[src/rtl/seg7_debug_display.sv]
// rtl/seg7_debug_display.sv - snapshots core debug values and scans one 32-bit page onto an 8-digit 7-seg display
module seg7_debug_display #(
    parameter int SCAN_DIV        = 50000,
    parameter int DEBOUNCE_CYCLES = 500000
) (
    input  logic        clk,
    input  logic        reset,
    input  logic        cpu_clk,
    input  logic [63:0] pc,
    input  logic [63:0] alures,
    input  logic        zero,
    input  logic        page_btn,
    output logic [7:0]  an,
    output logic [6:0]  seg,
    output logic        dp,
    output logic [1:0]  page
);
    localparam int SW = (SCAN_DIV > 2) ? $clog2(SCAN_DIV) : 1;
    localparam int DW = (DEBOUNCE_CYCLES > 2) ? $clog2(DEBOUNCE_CYCLES) : 1;

    logic          cpu_meta, cpu_sync_q, cpu_sync_qq;
    logic          btn_meta, btn_sync, btn_level;
    logic [DW-1:0] db_cnt;
    logic [SW-1:0] presc;
    logic [2:0]    idx;
    logic [63:0]   pc_shadow, alu_shadow;
    logic          zero_shadow;
    logic          cpu_rise;
    logic [31:0]   page_word;
    logic [3:0]    nibble;
    logic [6:0]    seg_next;

    assign cpu_rise = cpu_sync_q & ~cpu_sync_qq;

    always_comb begin
        page_word = pc_shadow[31:0];
        case (page)
            2'd0: page_word = pc_shadow[31:0];
            2'd1: page_word = pc_shadow[63:32];
            2'd2: page_word = alu_shadow[31:0];
            2'd3: page_word = alu_shadow[63:32];
            default: page_word = pc_shadow[31:0];
        endcase
        nibble = page_word[{idx, 2'b00} +: 4];
    end

    always_comb begin
        seg_next = 7'h7F;
        case (nibble)
            4'h0: seg_next = 7'h40;
            4'h1: seg_next = 7'h79;
            4'h2: seg_next = 7'h24;
            4'h3: seg_next = 7'h30;
            4'h4: seg_next = 7'h19;
            4'h5: seg_next = 7'h12;
            4'h6: seg_next = 7'h02;
            4'h7: seg_next = 7'h78;
            4'h8: seg_next = 7'h00;
            4'h9: seg_next = 7'h10;
            4'hA: seg_next = 7'h08;
            4'hB: seg_next = 7'h03;
            4'hC: seg_next = 7'h46;
            4'hD: seg_next = 7'h21;
            4'hE: seg_next = 7'h06;
            4'hF: seg_next = 7'h0E;
            default: seg_next = 7'h7F;
        endcase
    end

    always_ff @(posedge clk) begin
        if (reset) begin
            cpu_meta    <= 1'b0;
            cpu_sync_q  <= 1'b0;
            cpu_sync_qq <= 1'b0;
            btn_meta    <= 1'b0;
            btn_sync    <= 1'b0;
            btn_level   <= 1'b0;
            db_cnt      <= '0;
            presc       <= '0;
            idx         <= 3'd0;
            pc_shadow   <= 64'd0;
            alu_shadow  <= 64'd0;
            zero_shadow <= 1'b0;
            page        <= 2'd0;
            an          <= 8'hFF;
            seg         <= 7'h7F;
            dp          <= 1'b1;
        end else begin
            // cpu_clk is only ever data here; cpu_sync_qq exists purely for edge detection
            cpu_meta    <= cpu_clk;
            cpu_sync_q  <= cpu_meta;
            cpu_sync_qq <= cpu_sync_q;
            if (cpu_rise) begin
                pc_shadow   <= pc;
                alu_shadow  <= alures;
                zero_shadow <= zero;
            end

            btn_meta <= page_btn;
            btn_sync <= btn_meta;
            if (btn_sync == btn_level) begin
                db_cnt <= '0;
            end else if (db_cnt == DW'(DEBOUNCE_CYCLES - 1)) begin
                db_cnt    <= '0;
                btn_level <= btn_sync;
                if (btn_sync)
                    page <= page + 2'd1;
            end else begin
                db_cnt <= db_cnt + 1'b1;
            end

            if (presc == SW'(SCAN_DIV - 1)) begin
                presc <= '0;
                idx   <= idx + 3'd1;
            end else begin
                presc <= presc + 1'b1;
            end

            // Outputs reflect the current idx, so they trail the digit counter by one clock
            an  <= ~(8'b1 << idx);
            seg <= seg_next;
            dp  <= ~((idx == 3'd0) & zero_shadow);
        end
    end
endmodule

[config.mk]
export PLATFORM = asap7
export DESIGN_NAME = seg7_debug_display
export DESIGN_NICKNAME = d
export VERILOG_FILES = /design/src/rtl/seg7_debug_display.sv
export SDC_FILE = /design/constraint.sdc
export NUM_CORES = 1
export LEC_CHECK = 0
export ABC_AREA = 1
export BUFFER_PORTS_ARGS = -buffer_cell BUFx2_ASAP7_75t_R
export CORE_MARGIN = 1
export CORE_UTILIZATION = 48
export CORNER = BC
export DETAILED_ROUTE_END_ITERATION = 8
export PLACE_DENSITY_LB_ADDON = 0.15
export SYNTH_ARGS = -nofsm -noshare
export SYNTH_HDL_FRONTEND = slang
export SYNTH_SLANG_ARGS = --single-unit
[constraint.sdc]
# times in ps, capacitances in fF
create_clock -name clk -period 698 [get_ports clk]
set_input_delay 69.8 -clock clk [delete_from_list [all_inputs] [get_ports clk]]
set_output_delay 69.8 -clock clk [all_outputs]
set_load 0.5 [all_outputs]
[asap7_excerpts/config.mk]
# Some lines of asap7/config.mk
# A value set with ?= is a default, which the design's own settings replace.
export DONT_USE_CELLS          = *x1p*_ASAP7* *xp*_ASAP7*
export DONT_USE_CELLS          += SDF* ICG*
export IO_PLACER_H             ?= M4
export IO_PLACER_V             ?= M5
export PLACE_DENSITY ?= 0.60
export MIN_ROUTING_LAYER       ?= M2
export MIN_CLK_ROUTING_LAYER   ?= M4
export MAX_ROUTING_LAYER       ?= M7
[asap7_excerpts/tech.lef]
# Some lines of asap7/lef/asap7_tech_1x_201209.lef
LAYER M2
  TYPE ROUTING ;
  DIRECTION HORIZONTAL ;
  WIDTH 0.018 ;
  PITCH 0.045 0.036 ;
END M2
LAYER M3
  TYPE ROUTING ;
  DIRECTION VERTICAL ;
  PITCH 0.036 ;
  WIDTH 0.018 ;
END M3
LAYER M4
  TYPE ROUTING ;
  DIRECTION HORIZONTAL ;
  PITCH 0.048 ;
  WIDTH 0.024 ;
END M4
LAYER M5
  TYPE ROUTING ;
  DIRECTION VERTICAL ;
  PITCH 0.048 ;
  WIDTH 0.024 ;
END M5
LAYER M6
  TYPE ROUTING ;
  DIRECTION HORIZONTAL ;
  PITCH 0.064 ;
  WIDTH 0.032 ;
END M6
LAYER M7
  TYPE ROUTING ;
  DIRECTION VERTICAL ;
  PITCH 0.064 ;
  WIDTH 0.032 ;
  TYPE ROUTING ;
  DIRECTION VERTICAL ;
END M7
# Some lines of asap7/lef/asap7sc7p5t_28_R_1x_220121a.lef
SITE asap7sc7p5t
  CLASS CORE ;
  SIZE 0.054 BY 0.270 ;
END asap7sc7p5t
[asap7_excerpts/setRC.tcl]
# Some lines of asap7/setRC.tcl
# Resistance in kohm and capacitance in fF, per um of wire. Final timing uses extracted values instead.
set_layer_rc -layer M2 -resistance 4.62311E-02 -capacitance 1.84542E-01
set_layer_rc -layer M3 -resistance 3.63251E-02 -capacitance 1.53955E-01
set_layer_rc -layer M4 -resistance 2.03083E-02 -capacitance 1.89434E-01
set_layer_rc -layer M5 -resistance 1.93005E-02 -capacitance 1.71593E-01
set_layer_rc -layer M6 -resistance 1.18619E-02 -capacitance 1.76146E-01
set_layer_rc -layer M7 -resistance 1.25311E-02 -capacitance 1.47030E-01
set_wire_rc -signal -resistance 3.23151E-02 -capacitance 1.73323E-01
set_wire_rc -clock -resistance 5.13971E-02 -capacitance 1.44549E-01
[asap7_excerpts/cells.lib]
/* An excerpt, not the whole library; the values are those that the flow read. Cells: for some kinds
   of gate, the type with the most instances after synthesis. Some cells of the worst setup path
   after layout are included. Some of that path's arcs have their delay table, with only the index
   points near the path's slews and loads. The other tables are samples, cut to their first index
   points. Units and nominal conditions, the same in each file, are given once. Other cells,
   attributes and tables are omitted. */
/* asap7/lib/NLDM/asap7sc7p5t_AO_RVT_FF_nldm_211120.lib.gz */
library (asap7sc7p5t_AO_RVT_FF_nldm_211120) {
  delay_model : table_lookup;
  capacitive_load_unit (1,ff);
  leakage_power_unit : "1pW";
  time_unit : "1ps";
  voltage_unit : "1V";
  nom_temperature : 0;
  nom_voltage : 0.77;
  operating_conditions (PVT_0P77V_0C) {
    process : 1;
    temperature : 0;
    voltage : 0.77;
  }
  lu_table_template (delay_template_7x7_x1) {
    variable_1 : input_net_transition;
    variable_2 : total_output_net_capacitance;
  }
  cell (AOI21x1_ASAP7_75t_R) {
    area : 0.11664;
    pin (Y) {
      direction : output;
      function : "(!A1 * !B) + (!A2 * !B)";
      timing () {
        related_pin : "A2";
        timing_sense : negative_unate;
        timing_type : combinational;
        cell_fall (delay_template_7x7_x1) {
          index_1 ("20, 40");
          index_2 ("0.36, 0.72, 1.44, 2.88");
          values ( \
            "7.27869, 8.257, 10.0469, 13.3079", \
            "8.80713, 10.0276, 12.2812, 16.0728" \
          );
        }
      }
    }
    pin (A1) {
      direction : input;
      capacitance : 1.23979;
      rise_capacitance : 1.22328;
      fall_capacitance : 1.23979;
    }
    pin (A2) {
      direction : input;
      capacitance : 1.08977;
      rise_capacitance : 1.08884;
      fall_capacitance : 1.08977;
    }
    pin (B) {
      direction : input;
      capacitance : 1.24162;
      rise_capacitance : 1.24162;
      fall_capacitance : 1.23913;
    }
  }
}
/* asap7/lib/NLDM/asap7sc7p5t_INVBUF_RVT_FF_nldm_220122.lib.gz */
library (asap7sc7p5t_INVBUF_RVT_FF_nldm_211120) {
  lu_table_template (delay_template_7x7_x1) {
    variable_1 : input_net_transition;
    variable_2 : total_output_net_capacitance;
  }
  cell (INVx4_ASAP7_75t_R) {
    area : 0.08748;
    pin (Y) {
      direction : output;
      function : "!A";
      timing () {
        related_pin : "A";
        timing_sense : negative_unate;
        timing_type : combinational;
        cell_rise (delay_template_7x7_x1) {
          index_1 ("20, 40");
          index_2 ("5.76, 11.52");
          values ( \
            "11.3592, 15.9754", \
            "15.041, 21.2557" \
          );
        }
      }
    }
    pin (A) {
      direction : input;
      capacitance : 2.5933;
      rise_capacitance : 2.5933;
      fall_capacitance : 2.58961;
    }
  }
}
/* asap7/lib/NLDM/asap7sc7p5t_OA_RVT_FF_nldm_211120.lib.gz */
library (asap7sc7p5t_OA_RVT_FF_nldm_211120) {
  lu_table_template (delay_template_7x7_x1) {
    variable_1 : input_net_transition;
    variable_2 : total_output_net_capacitance;
  }
  cell (OA211x2_ASAP7_75t_R) {
    area : 0.11664;
    leakage_power () {
      value : 109.87;
    }
    pin (Y) {
      direction : output;
      function : "(A1 * B * C) + (A2 * B * C)";
    }
    pin (A1) {
      direction : input;
      capacitance : 0.541166;
      rise_capacitance : 0.536639;
      fall_capacitance : 0.541166;
    }
    pin (A2) {
      direction : input;
      capacitance : 0.570419;
      rise_capacitance : 0.570067;
      fall_capacitance : 0.570419;
    }
    pin (B) {
      direction : input;
      capacitance : 0.437017;
      rise_capacitance : 0.437017;
      fall_capacitance : 0.430291;
    }
    pin (C) {
      direction : input;
      capacitance : 0.447261;
      rise_capacitance : 0.447261;
      fall_capacitance : 0.439142;
    }
  }
  cell (OAI21x1_ASAP7_75t_R) {
    area : 0.11664;
    pin (Y) {
      direction : output;
      function : "(!A1 * !A2) + (!B)";
      timing () {
        related_pin : "A2";
        timing_sense : negative_unate;
        timing_type : combinational;
        cell_rise (delay_template_7x7_x1) {
          index_1 ("10, 20");
          index_2 ("0.72, 1.44, 2.88");
          values ( \
            "8.79694, 10.7015, 14.4116", \
            "10.6223, 12.7978, 16.8088" \
          );
        }
      }
    }
    pin (A1) {
      direction : input;
      capacitance : 1.23921;
      rise_capacitance : 1.23921;
      fall_capacitance : 1.22492;
    }
    pin (A2) {
      direction : input;
      capacitance : 1.07892;
      rise_capacitance : 1.07761;
      fall_capacitance : 1.07892;
    }
    pin (B) {
      direction : input;
      capacitance : 1.37889;
      rise_capacitance : 1.37827;
      fall_capacitance : 1.37889;
    }
  }
}
/* asap7/lib/NLDM/asap7sc7p5t_SIMPLE_RVT_FF_nldm_211120.lib.gz */
library (asap7sc7p5t_SIMPLE_RVT_FF_nldm_250407) {
  lu_table_template (delay_template_7x7) {
    variable_1 : input_net_transition;
    variable_2 : total_output_net_capacitance;
  }
  cell (NAND2x1_ASAP7_75t_R) {
    area : 0.08748;
    cell_leakage_power : 73.0228;
    leakage_power () {
      value : 73.0228;
    }
    pin (Y) {
      direction : output;
      function : "(!A) + (!B)";
      timing () {
        related_pin : "A";
        timing_sense : negative_unate;
        timing_type : combinational;
        cell_rise (delay_template_7x7) {
          index_1 ("40, 80, 160");
          index_2 ("11.52, 23.04, 46.08");
          values ( \
            "48.736, 79.0879, 139.679", \
            "62.784, 93.2773, 153.858", \
            "84.8613, 121.191, 182.38" \
          );
        }
      }
    }
    pin (A) {
      direction : input;
      capacitance : 1.07898;
      rise_capacitance : 1.07898;
      fall_capacitance : 1.04531;
    }
    pin (B) {
      direction : input;
      capacitance : 1.08055;
      rise_capacitance : 1.07894;
      fall_capacitance : 1.08055;
    }
  }
  cell (NAND3x1_ASAP7_75t_R) {
    area : 0.16038;
    pin (Y) {
      direction : output;
      function : "(!A) + (!B) + (!C)";
      timing () {
        related_pin : "B";
        timing_sense : negative_unate;
        timing_type : combinational;
        cell_rise (delay_template_7x7) {
          index_1 ("10, 20");
          index_2 ("1.44, 2.88");
          values ( \
            "12.8956, 16.8746", \
            "16.2046, 20.2144" \
          );
        }
      }
    }
    pin (A) {
      direction : input;
      capacitance : 1.42068;
      rise_capacitance : 1.41627;
      fall_capacitance : 1.42068;
    }
    pin (B) {
      direction : input;
      capacitance : 1.38196;
      rise_capacitance : 1.38196;
      fall_capacitance : 1.33708;
    }
    pin (C) {
      direction : input;
      capacitance : 1.33341;
      rise_capacitance : 1.33341;
      fall_capacitance : 1.28371;
    }
  }
  cell (NOR3x1_ASAP7_75t_R) {
    area : 0.16038;
    pin (Y) {
      direction : output;
      function : "(!A * !B * !C)";
      timing () {
        related_pin : "A";
        timing_sense : negative_unate;
        timing_type : combinational;
        cell_rise (delay_template_7x7) {
          index_1 ("20, 40, 80");
          index_2 ("0.72, 1.44");
          values ( \
            "9.55968, 12.2477", \
            "11.7696, 15.2238", \
            "14.5459, 18.9811" \
          );
        }
      }
    }
    pin (A) {
      direction : input;
      capacitance : 1.43523;
      rise_capacitance : 1.43523;
      fall_capacitance : 1.43052;
    }
    pin (B) {
      direction : input;
      capacitance : 1.39649;
      rise_capacitance : 1.34722;
      fall_capacitance : 1.39649;
    }
    pin (C) {
      direction : input;
      capacitance : 1.3572;
      rise_capacitance : 1.30257;
      fall_capacitance : 1.3572;
    }
  }
}
/* asap7/lib/NLDM/asap7sc7p5t_SEQ_RVT_FF_nldm_220123.lib */
library (asap7sc7p5t_SEQ_RVT_FF_nldm_220123) {
  lu_table_template (delay_template_7x7) {
    variable_1 : input_net_transition;
    variable_2 : total_output_net_capacitance;
  }
  power_lut_template (passive_power_template_7x1) {
    variable_1 : input_transition_time;
  }
  cell (DFFHQNx1_ASAP7_75t_R) {
    area : 0.2916;
    leakage_power () {
      value : 150.698;
    }
    pin (QN) {
      direction : output;
      function : "IQN";
      timing () {
        related_pin : "CLK";
        timing_sense : non_unate;
        timing_type : rising_edge;
        cell_fall (delay_template_7x7) {
          index_1 ("10, 20");
          index_2 ("23.04, 46.08");
          values ( \
            "93.9906, 147.409", \
            "96.7046, 150.123" \
          );
        }
      }
    }
    pin (CLK) {
      direction : input;
      capacitance : 0.52201;
      rise_capacitance : 0.517449;
      fall_capacitance : 0.52201;
      internal_power () {
        when : "(!D * !QN)";
        fall_power (passive_power_template_7x1) {
          index_1 ("5, 10, 20");
          values ( \
            "0.729938, 0.724046, 0.718802" \
          );
        }
      }
    }
    pin (D) {
      direction : input;
      capacitance : 0.62135;
      rise_capacitance : 0.62135;
      fall_capacitance : 0.619256;
    }
    ff (IQN,IQNN) {
      clocked_on : "CLK";
      next_state : "!D";
    }
  }
}
Word level (Yosys, flattened, before mapping):

Memories as Yosys holds them, arrays and structs flattened. A register that Yosys moved wholly into a read port is not among the register bits.
Cells that the tools add are included.

* bits in writable memories: 0
* memories: 1
* ROM bits: 112
* bits of input ports: 133
* latch bits: 0
* logic and storage cells: 41
* register bits after elaboration: 184

* divide/modulo/power cells: 0
* reductions and logical operators: 6
* shifts and indexed selects: 2
* muxes and demuxes: 1
* add/subtract/negate cells: 4
* bitwise gates (word level): 6
* $lt $le $gt $ge: 0
* eq/ne operators: 6
* multipliers: 0

Memories
* (no name shown): depth 16, bits a word 7, rd ports 1, clocked after memory_dff 1, wr ports 0, line 49 `case (nibble)`

Operators with widths (count)
* $pmux 32 s4: 1
* $shiftx 32x6->4: 1
* $add 19x1->19 const B: 1
* $eq 19x19->1 const B: 1
* $add 16x1->16 const B: 1
* $eq 16x16->1 const B: 1
* $not 8->8: 1
* $shl 1x3->8 const A: 1
* $eq 2x2->1 const B: 2
* $add 3x1->3 const B: 1
* $logic_not 3->1: 1
* $not 1->1: 3
* $reduce_and 3->1: 1
* $reduce_or 3->1: 1
* $add 2x1->2 const B: 1
* $and 1x1->1: 2
* $eq 2x1->1 const B: 1
* $logic_not 2->1: 1
* $reduce_and 2->1: 1
* $reduce_or 2->1: 1
* $eq 1x1->1: 1

Logic depth before layout (Yosys ltp):

* depth in word-level cells: 3
* mapped depth: 14
* gate-level depth less buffers: 13

Worst setup path before layout:

No wires, ideal clock.

* path type: reg-to-reg
* from: register page[0]
* to: register seg[0]
* library setup time: 15.4 ps
* stages on the path, launching flop included: 13
* data arrival time: 240.2 ps
* slack: 442.4 ps
* path buffers: 2
* cell sequence: DFFHQNx1 > BUFx12f > NAND2x2 > BUFx6f > NOR2x1 > OR4x1 > NAND3x1 > NAND2x2 > INVx4 > NAND2x2 > NOR2x1 > OAI21x1 > NAND2x2

* word-level cells in the longest chain between the ends: 3
* elaborated cells between the ends (all ways): 6
* those cells by class: eq/ne (3); shift (1); mux (1); reduce/logical (1)

RTL lines
* from (decl): line 16 `output logic [1:0] page`
* from (signal assigned): line 107 `page <= page + 2'd1;`
* $eq 2x2->1, or another cell as far along: line 37 `case (page)`
* $pmux 32 s4 *: line 37
* $shiftx 32x6->4 *: line 44 `nibble = page_word[{idx, 2'b00} +: 4];`
* to (decl): line 14 `output logic [6:0] seg,`

Every way passes the cells marked *; elsewhere a longest branch is shown, timed or not.
A chain may end at the register's enable or synchronous reset.

Worst setup path after layout:

* from: register page[1]
* to: register seg[0]

Same word-level chain as after synthesis.

Use of the excerpt's cells after synthesis:

Cells by type
* NAND2x1: count 214, area 18.721 um2
* DFFHQNx1: count 191, area 55.696 um2
* OA211x2: count 129, area 15.047 um2
* OAI21x1: count 29, area 3.383 um2
* AOI21x1: count 25, area 2.916 um2
* NOR3x1: count 18, area 2.887 um2
* NAND3x1: count 13, area 2.085 um2
* INVx4: count 1, area 0.087 um2
* other types (27): count 366, area 31.260 um2
* total: count 986, area 132.080 um2

Slew, load and delay along the final worst setup path:

Loads are pin plus wire capacitance. Wire resistance can move a delay away from a plain table lookup.

* path type: reg-to-reg
* clock arrival at the launching flip-flop: 63.5 ps

Arc by arc
* DFFHQNx1: pins CLK to QN, edge in and out rise to fall, wire delay to the input 0.0 ps, input slew 14.4 ps, output load 24.93 fF, cell delay 98.5 ps
* NAND2x1: pins A to Y, edge in and out fall to rise, wire delay to the input 2.3 ps, input slew 136.8 ps, output load 34.42 fF, cell delay 139.3 ps
* NOR2x1: pins B to Y, edge in and out rise to fall, wire delay to the input 7.3 ps, input slew 235.9 ps, output load 1.71 fF, cell delay 29.6 ps
* NOR3x1: pins A to Y, edge in and out fall to rise, wire delay to the input 0.2 ps, input slew 41.7 ps, output load 1.26 fF, cell delay 14.5 ps
* AOI21x1: pins A2 to Y, edge in and out rise to fall, wire delay to the input 0.1 ps, input slew 20.5 ps, output load 1.40 fF, cell delay 10.0 ps
* NAND3x1: pins B to Y, edge in and out fall to rise, wire delay to the input 0.1 ps, input slew 18.5 ps, output load 2.15 fF, cell delay 17.7 ps
* NAND2x2: pins A to Y, edge in and out rise to fall, wire delay to the input 0.2 ps, input slew 22.7 ps, output load 8.99 fF, cell delay 16.0 ps
* INVx4: pins A to Y, edge in and out fall to rise, wire delay to the input 1.5 ps, input slew 29.0 ps, output load 9.27 fF, cell delay 15.9 ps
* NAND2x2: pins B to Y, edge in and out rise to fall, wire delay to the input 0.8 ps, input slew 22.2 ps, output load 2.31 fF, cell delay 9.3 ps
* OAI21x1: pins A2 to Y, edge in and out fall to rise, wire delay to the input 0.1 ps, input slew 12.2 ps, output load 1.84 fF, cell delay 12.2 ps
* NOR2x1: pins B to Y, edge in and out rise to fall, wire delay to the input 0.1 ps, input slew 32.4 ps, output load 2.26 fF, cell delay 16.1 ps
* NAND2x2: pins B to Y, edge in and out fall to rise, wire delay to the input 0.2 ps, input slew 19.3 ps, output load 0.70 fF, cell delay 8.6 ps

* data arrival time: 463.9 ps
* required time: 753.2 ps
* slack: 289.3 ps

==> run summary <==
ROUTING
---------------------------------------------------------------------------------
Post-DR wirelength/cell                                                   2.25 um
Detailed-route via count                                                    8,793
Count of antenna-violating nets left after detailed routing                     0
Number of DRC violations after detailed routing                                 0
Routed wire length                                                        2780 um
First-pass DRT Iterations                                                       4
Initial DRC Count                                                             206
Detailed-route vias per instance                                             7.14

CRITICAL PATH
---------------------------------------------------------------------------------
Endpoint kind of the worst setup timing path                            flip-flop
Largest driver fanout on the critical path                                     29
Launch point of the worst reg-to-reg path                            page[1]$_SDFFE_PP0P_
Setup slack of the most critical reg-to-reg path                           289 ps
Crit path launch                                                     page[1]$_SDFFE_PP0P_
Required arrival time at the worst endpoint                                753 ps
Kind of critical path                                                  reg -> reg
Number of cell instances on the worst register-to-register path                11
Worst path arrival time                                                    464 ps
Startpoint type of the worst setup path                                 flip-flop
Critical register-to-register path endpoint                          seg[0]$_SDFF_PP1_

DIE
---------------------------------------------------------------------------------
Y dimension of the die                                                    18.6 um
Std-Cell Rows                                                                  61
Core area                                                                 272 um2
Count of boundary I/O pins                                                    151
Die width                                                                 18.6 um
Effective utilization at floorplan                                          0.485
Full die area                                                             346 um2

STATUS
---------------------------------------------------------------------------------
Result of the run                                                    finished, final reports clean

GLOBAL ROUTING
---------------------------------------------------------------------------------
Global-route congestion overflow total                                          0
Pin count of the biggest net entering global routing                          105
Total routing usage reported by global routing                             0.0982
Number of global-route vias before repair                                   8,344
Global-route wire length before repair                                    4250 um

MIN PATH
---------------------------------------------------------------------------------
Path type of the worst min-delay path                                   in -> reg
Source of the worst hold timing path                                      cpu_clk
Worst Hold Path Cells                                                           2
WHS Endpoint                                                         cpu_meta$_SDFF_PP0_

YOSYS
---------------------------------------------------------------------------------
Syn_nets                                                                    1,119
Seq/Total Area, Yosys                                                       0.422
Gate count after technology mapping                                           986
Avg Synthesized Cell Area                                               0.134 um2
Portion of synthesized cell area occupied by the leading cell type          0.422
Warnings, synthesis                                                             1
Post-synth top area cell                                             DFFHQNx1_ASAP7_75t_R
Flop and latch count out of synthesis                                         191
Count of cell types in the netlist                                             35
Cell area after technology mapping                                        132 um2
Top cells by area, synth                                             DFFHQNx1_ASAP7_75t_R, NAND2x1_ASAP7_75t_R, OA211x2_ASAP7_75t_R, NOR2x1_ASAP7_75t_R, INVx1_ASAP7_75t_R

CLOCK TREE
---------------------------------------------------------------------------------
CTS tree                                                                    built
Clock Latency Late Sink                                                     65 ps
Clock transition at path regs                                               15 ps
Hold-fix buffers at CTS                                                         0
Number of buffers on the longest clock path                                     2
Clock Sinks                                                                   191
CTS buffer count                                                               17
Buffer type at the clock tree root                                   BUFx4_ASAP7_75t_R
H-tree depth reported by CTS                                                    4
# Post-CTS Setup Buffers                                                        0
Resize count post-CTS                                                           0

TIMING
---------------------------------------------------------------------------------
Final worst clock skew                                                    4.76 ps
Count of final max-slew check failures                                          0
Maximum clock frequency                                                  2450 MHz
Final worst-path setup slack                                               289 ps
Setup-failing EPs final                                                         0
Period utilisation layout                                                   0.586
Fin crit period                                                            409 ps
Slew at the pin with the worst max-slew slack                              237 ps
Count of endpoints failing hold in the final timing report                      0
Unrepaired setup endpoints after global routing                             false
Slew margin rel.                                                            0.259
Fin Setup TNS                                                                0 ps

PWR
---------------------------------------------------------------------------------
Leak pwr                                                                0.0886 uW
Pwr Density                                                           5880 mW/mm2
Largest vdd supply drop                                                   2.61 mV

PLACEMENT
---------------------------------------------------------------------------------
Placed Area                                                               142 um2
Setup WS pre-CTS                                                           292 ps
Count of input and output buffers                                             150
Total placed cells including tap cells                                      1,200
Half-perimeter wire length of the detailed placement result               2030 um
Final estimated routing congestion in global placement                      0.586

FINISH
---------------------------------------------------------------------------------
Diode count                                                                     0
Area of all placed cells without fillers                                  147 um2
Area added between synthesis and finish                                     11.4%
Number of fill cells                                                        1,486
Proportion of layout cells with a drive suffix above 1                      0.337
Count of nets after finishing                                               1,230
Layout Cells excl Fill                                                      1,232

FLOW RUN
---------------------------------------------------------------------------------
Number of max-cap violations                                                    0

-- routing by layer --
layer	global-route usage	vias up	wire (um)
M7	0	-	0
M6	0	0	0
M5	0.0291	0	110
M4	0.0288	108	194
M3	0.204	408	1380
M2	0.217	4740	1090
M1	-	3537	-
-- worst max path at each step --
| stage | slack [ps] | end | cells after the start |
|---|---|---|---|
| 2_1_floorplan | 442 | seg[0]$_SDFF_PP1_ | 12 |
| 3_3_place_gp | 294 | seg[3]$_SDFF_PP1_ | 10 |
| 3_5_place_dp | 292 | seg[3]$_SDFF_PP1_ | 10 |
| 4_1_cts | 295 | seg[3]$_SDFF_PP1_ | 10 |
| 5_1_grt | 275 | seg[0]$_SDFF_PP1_ | 11 |
| 6_report | 289 | seg[0]$_SDFF_PP1_ | 11 |
-- power by group --
group,internal (uW),switching [uW]
Sequential,434,14.3
Combinational,47.8,39.8
Clock,165,164
-- cell usage in the layout (no fill, tap or decap), types with 4 or more instances in the layout --
cell type,count
AND2x2_ASAP7_75t_R,12
AND3x1_ASAP7_75t_R,33
AO21x1_ASAP7_75t_R,16
AOI21x1_ASAP7_75t_R,25
BUFx10_ASAP7_75t_R,16
BUFx2_ASAP7_75t_R,152
DFFHQNx1_ASAP7_75t_R,191
INVx1_ASAP7_75t_R,94
INVx3_ASAP7_75t_R,5
NAND2x1_ASAP7_75t_R,213
NAND2x2_ASAP7_75t_R,12
NAND3x1_ASAP7_75t_R,13
NOR2x1_ASAP7_75t_R,65
NOR2x2_ASAP7_75t_R,5
NOR3x1_ASAP7_75t_R,18
OA211x2_ASAP7_75t_R,129
OA21x2_ASAP7_75t_R,13
OA22x2_ASAP7_75t_R,9
OAI21x1_ASAP7_75t_R,29
OAI22x1_ASAP7_75t_R,24
OR4x1_ASAP7_75t_R,4
-- metrics by stage --
| step | util | total power [uW] | hold WS, ps |
|---|---|---|---|
| global placement | 0.522 | 549 | 33.5 |
| detailed placement | 0.522 | 549 | 33.6 |
| finish | 0.541 | 865 | 16.0 |
| floorplan | - | 523 | 32.8 |
| CTS | 0.541 | 867 | 15.3 |
| global route | 0.541 | 883 | 14.2 |
-- logic make-up (layout without fill, tap and decap cells) --
kind of cell,after synthesis,after routing,synth area share
simple gates,383,383,0.279
compound gates,250,250,0.225
flops,191,191,0.422
buf+inv,160,284,0.0721
fa+ha+maj,1,1,0.000993
xor+xnor,1,1,0.00121
-- critical path, stage by stage (launching register included) --
cell and delay, ps:
DFFHQNx1_ASAP7_75t_R 98, NAND2x1_ASAP7_75t_R 139, NOR2x1_ASAP7_75t_R 30, NOR3x1_ASAP7_75t_R 14, AOI21x1_ASAP7_75t_R 10, NAND3x1_ASAP7_75t_R 18, NAND2x2_ASAP7_75t_R 16, INVx4_ASAP7_75t_R 16
NAND2x2_ASAP7_75t_R 9, OAI21x1_ASAP7_75t_R 12, NOR2x1_ASAP7_75t_R 16, NAND2x2_ASAP7_75t_R 9
-- synth_stat cells --
cell type             number
AOI21x1_ASAP7_75t_R       25
BUFx4f_ASAP7_75t_R         2
OAI21x1_ASAP7_75t_R       29
NOR3x1_ASAP7_75t_R        18
INVx2_ASAP7_75t_R          1
BUFx12f_ASAP7_75t_R        1
INVx1_ASAP7_75t_R         95
AO21x1_ASAP7_75t_R        16
MAJx2_ASAP7_75t_R          1
BUFx3_ASAP7_75t_R          4
BUFx6f_ASAP7_75t_R         3
AOI211x1_ASAP7_75t_R       2
AND2x2_ASAP7_75t_R        12
AND3x1_ASAP7_75t_R        33
NAND2x1_ASAP7_75t_R      214
OR2x2_ASAP7_75t_R          2
OA22x2_ASAP7_75t_R         9
NAND3x1_ASAP7_75t_R       13
OA211x2_ASAP7_75t_R      129
NOR2x2_ASAP7_75t_R         5
AND5x1_ASAP7_75t_R         3
INVx8_ASAP7_75t_R          1
OA21x2_ASAP7_75t_R        13
INVx3_ASAP7_75t_R          1
NAND2x2_ASAP7_75t_R       11
XOR2x2_ASAP7_75t_R         1
OR4x1_ASAP7_75t_R          4
BUFx2_ASAP7_75t_R         51
INVx4_ASAP7_75t_R          1
NOR2x1_ASAP7_75t_R        65
AND4x1_ASAP7_75t_R         2
AOI22x1_ASAP7_75t_R        3
OR5x1_ASAP7_75t_R          1
DFFHQNx1_ASAP7_75t_R     191
OAI22x1_ASAP7_75t_R       24
-- sequential cells by signal, indices dropped and copies added (netlist names) --
| register | flops |
|---|---|
| btn_level | 1 |
| an | 8 |
| cpu_meta | 1 |
| alu_shadow | 64 |
| pc_shadow | 64 |
| cpu_sync_q | 1 |
| zero_shadow | 1 |
| presc | 16 |
| btn_sync | 1 |
| dp | 1 |
| page | 2 |
| idx | 3 |
| cpu_sync_qq | 1 |
| db_cnt | 19 |
| btn_meta | 1 |
| seg | 7 |
-- final cells by class --
class | count | area [um2] | area share
multi-input cells | 635 | 66.9 | 0.455
flip-flops and latches | 191 | 55.7 | 0.378
repair buffers | 153 | 11.3 | 0.0769
inverters | 99 | 4.53 | 0.0308
clock buffers | 22 | 3.98 | 0.0270
well taps | 122 | 3.56 | 0.0242
clock inverters | 10 | 1.15 | 0.00783
No activity file was read; power rests on OpenSTA's default activity.
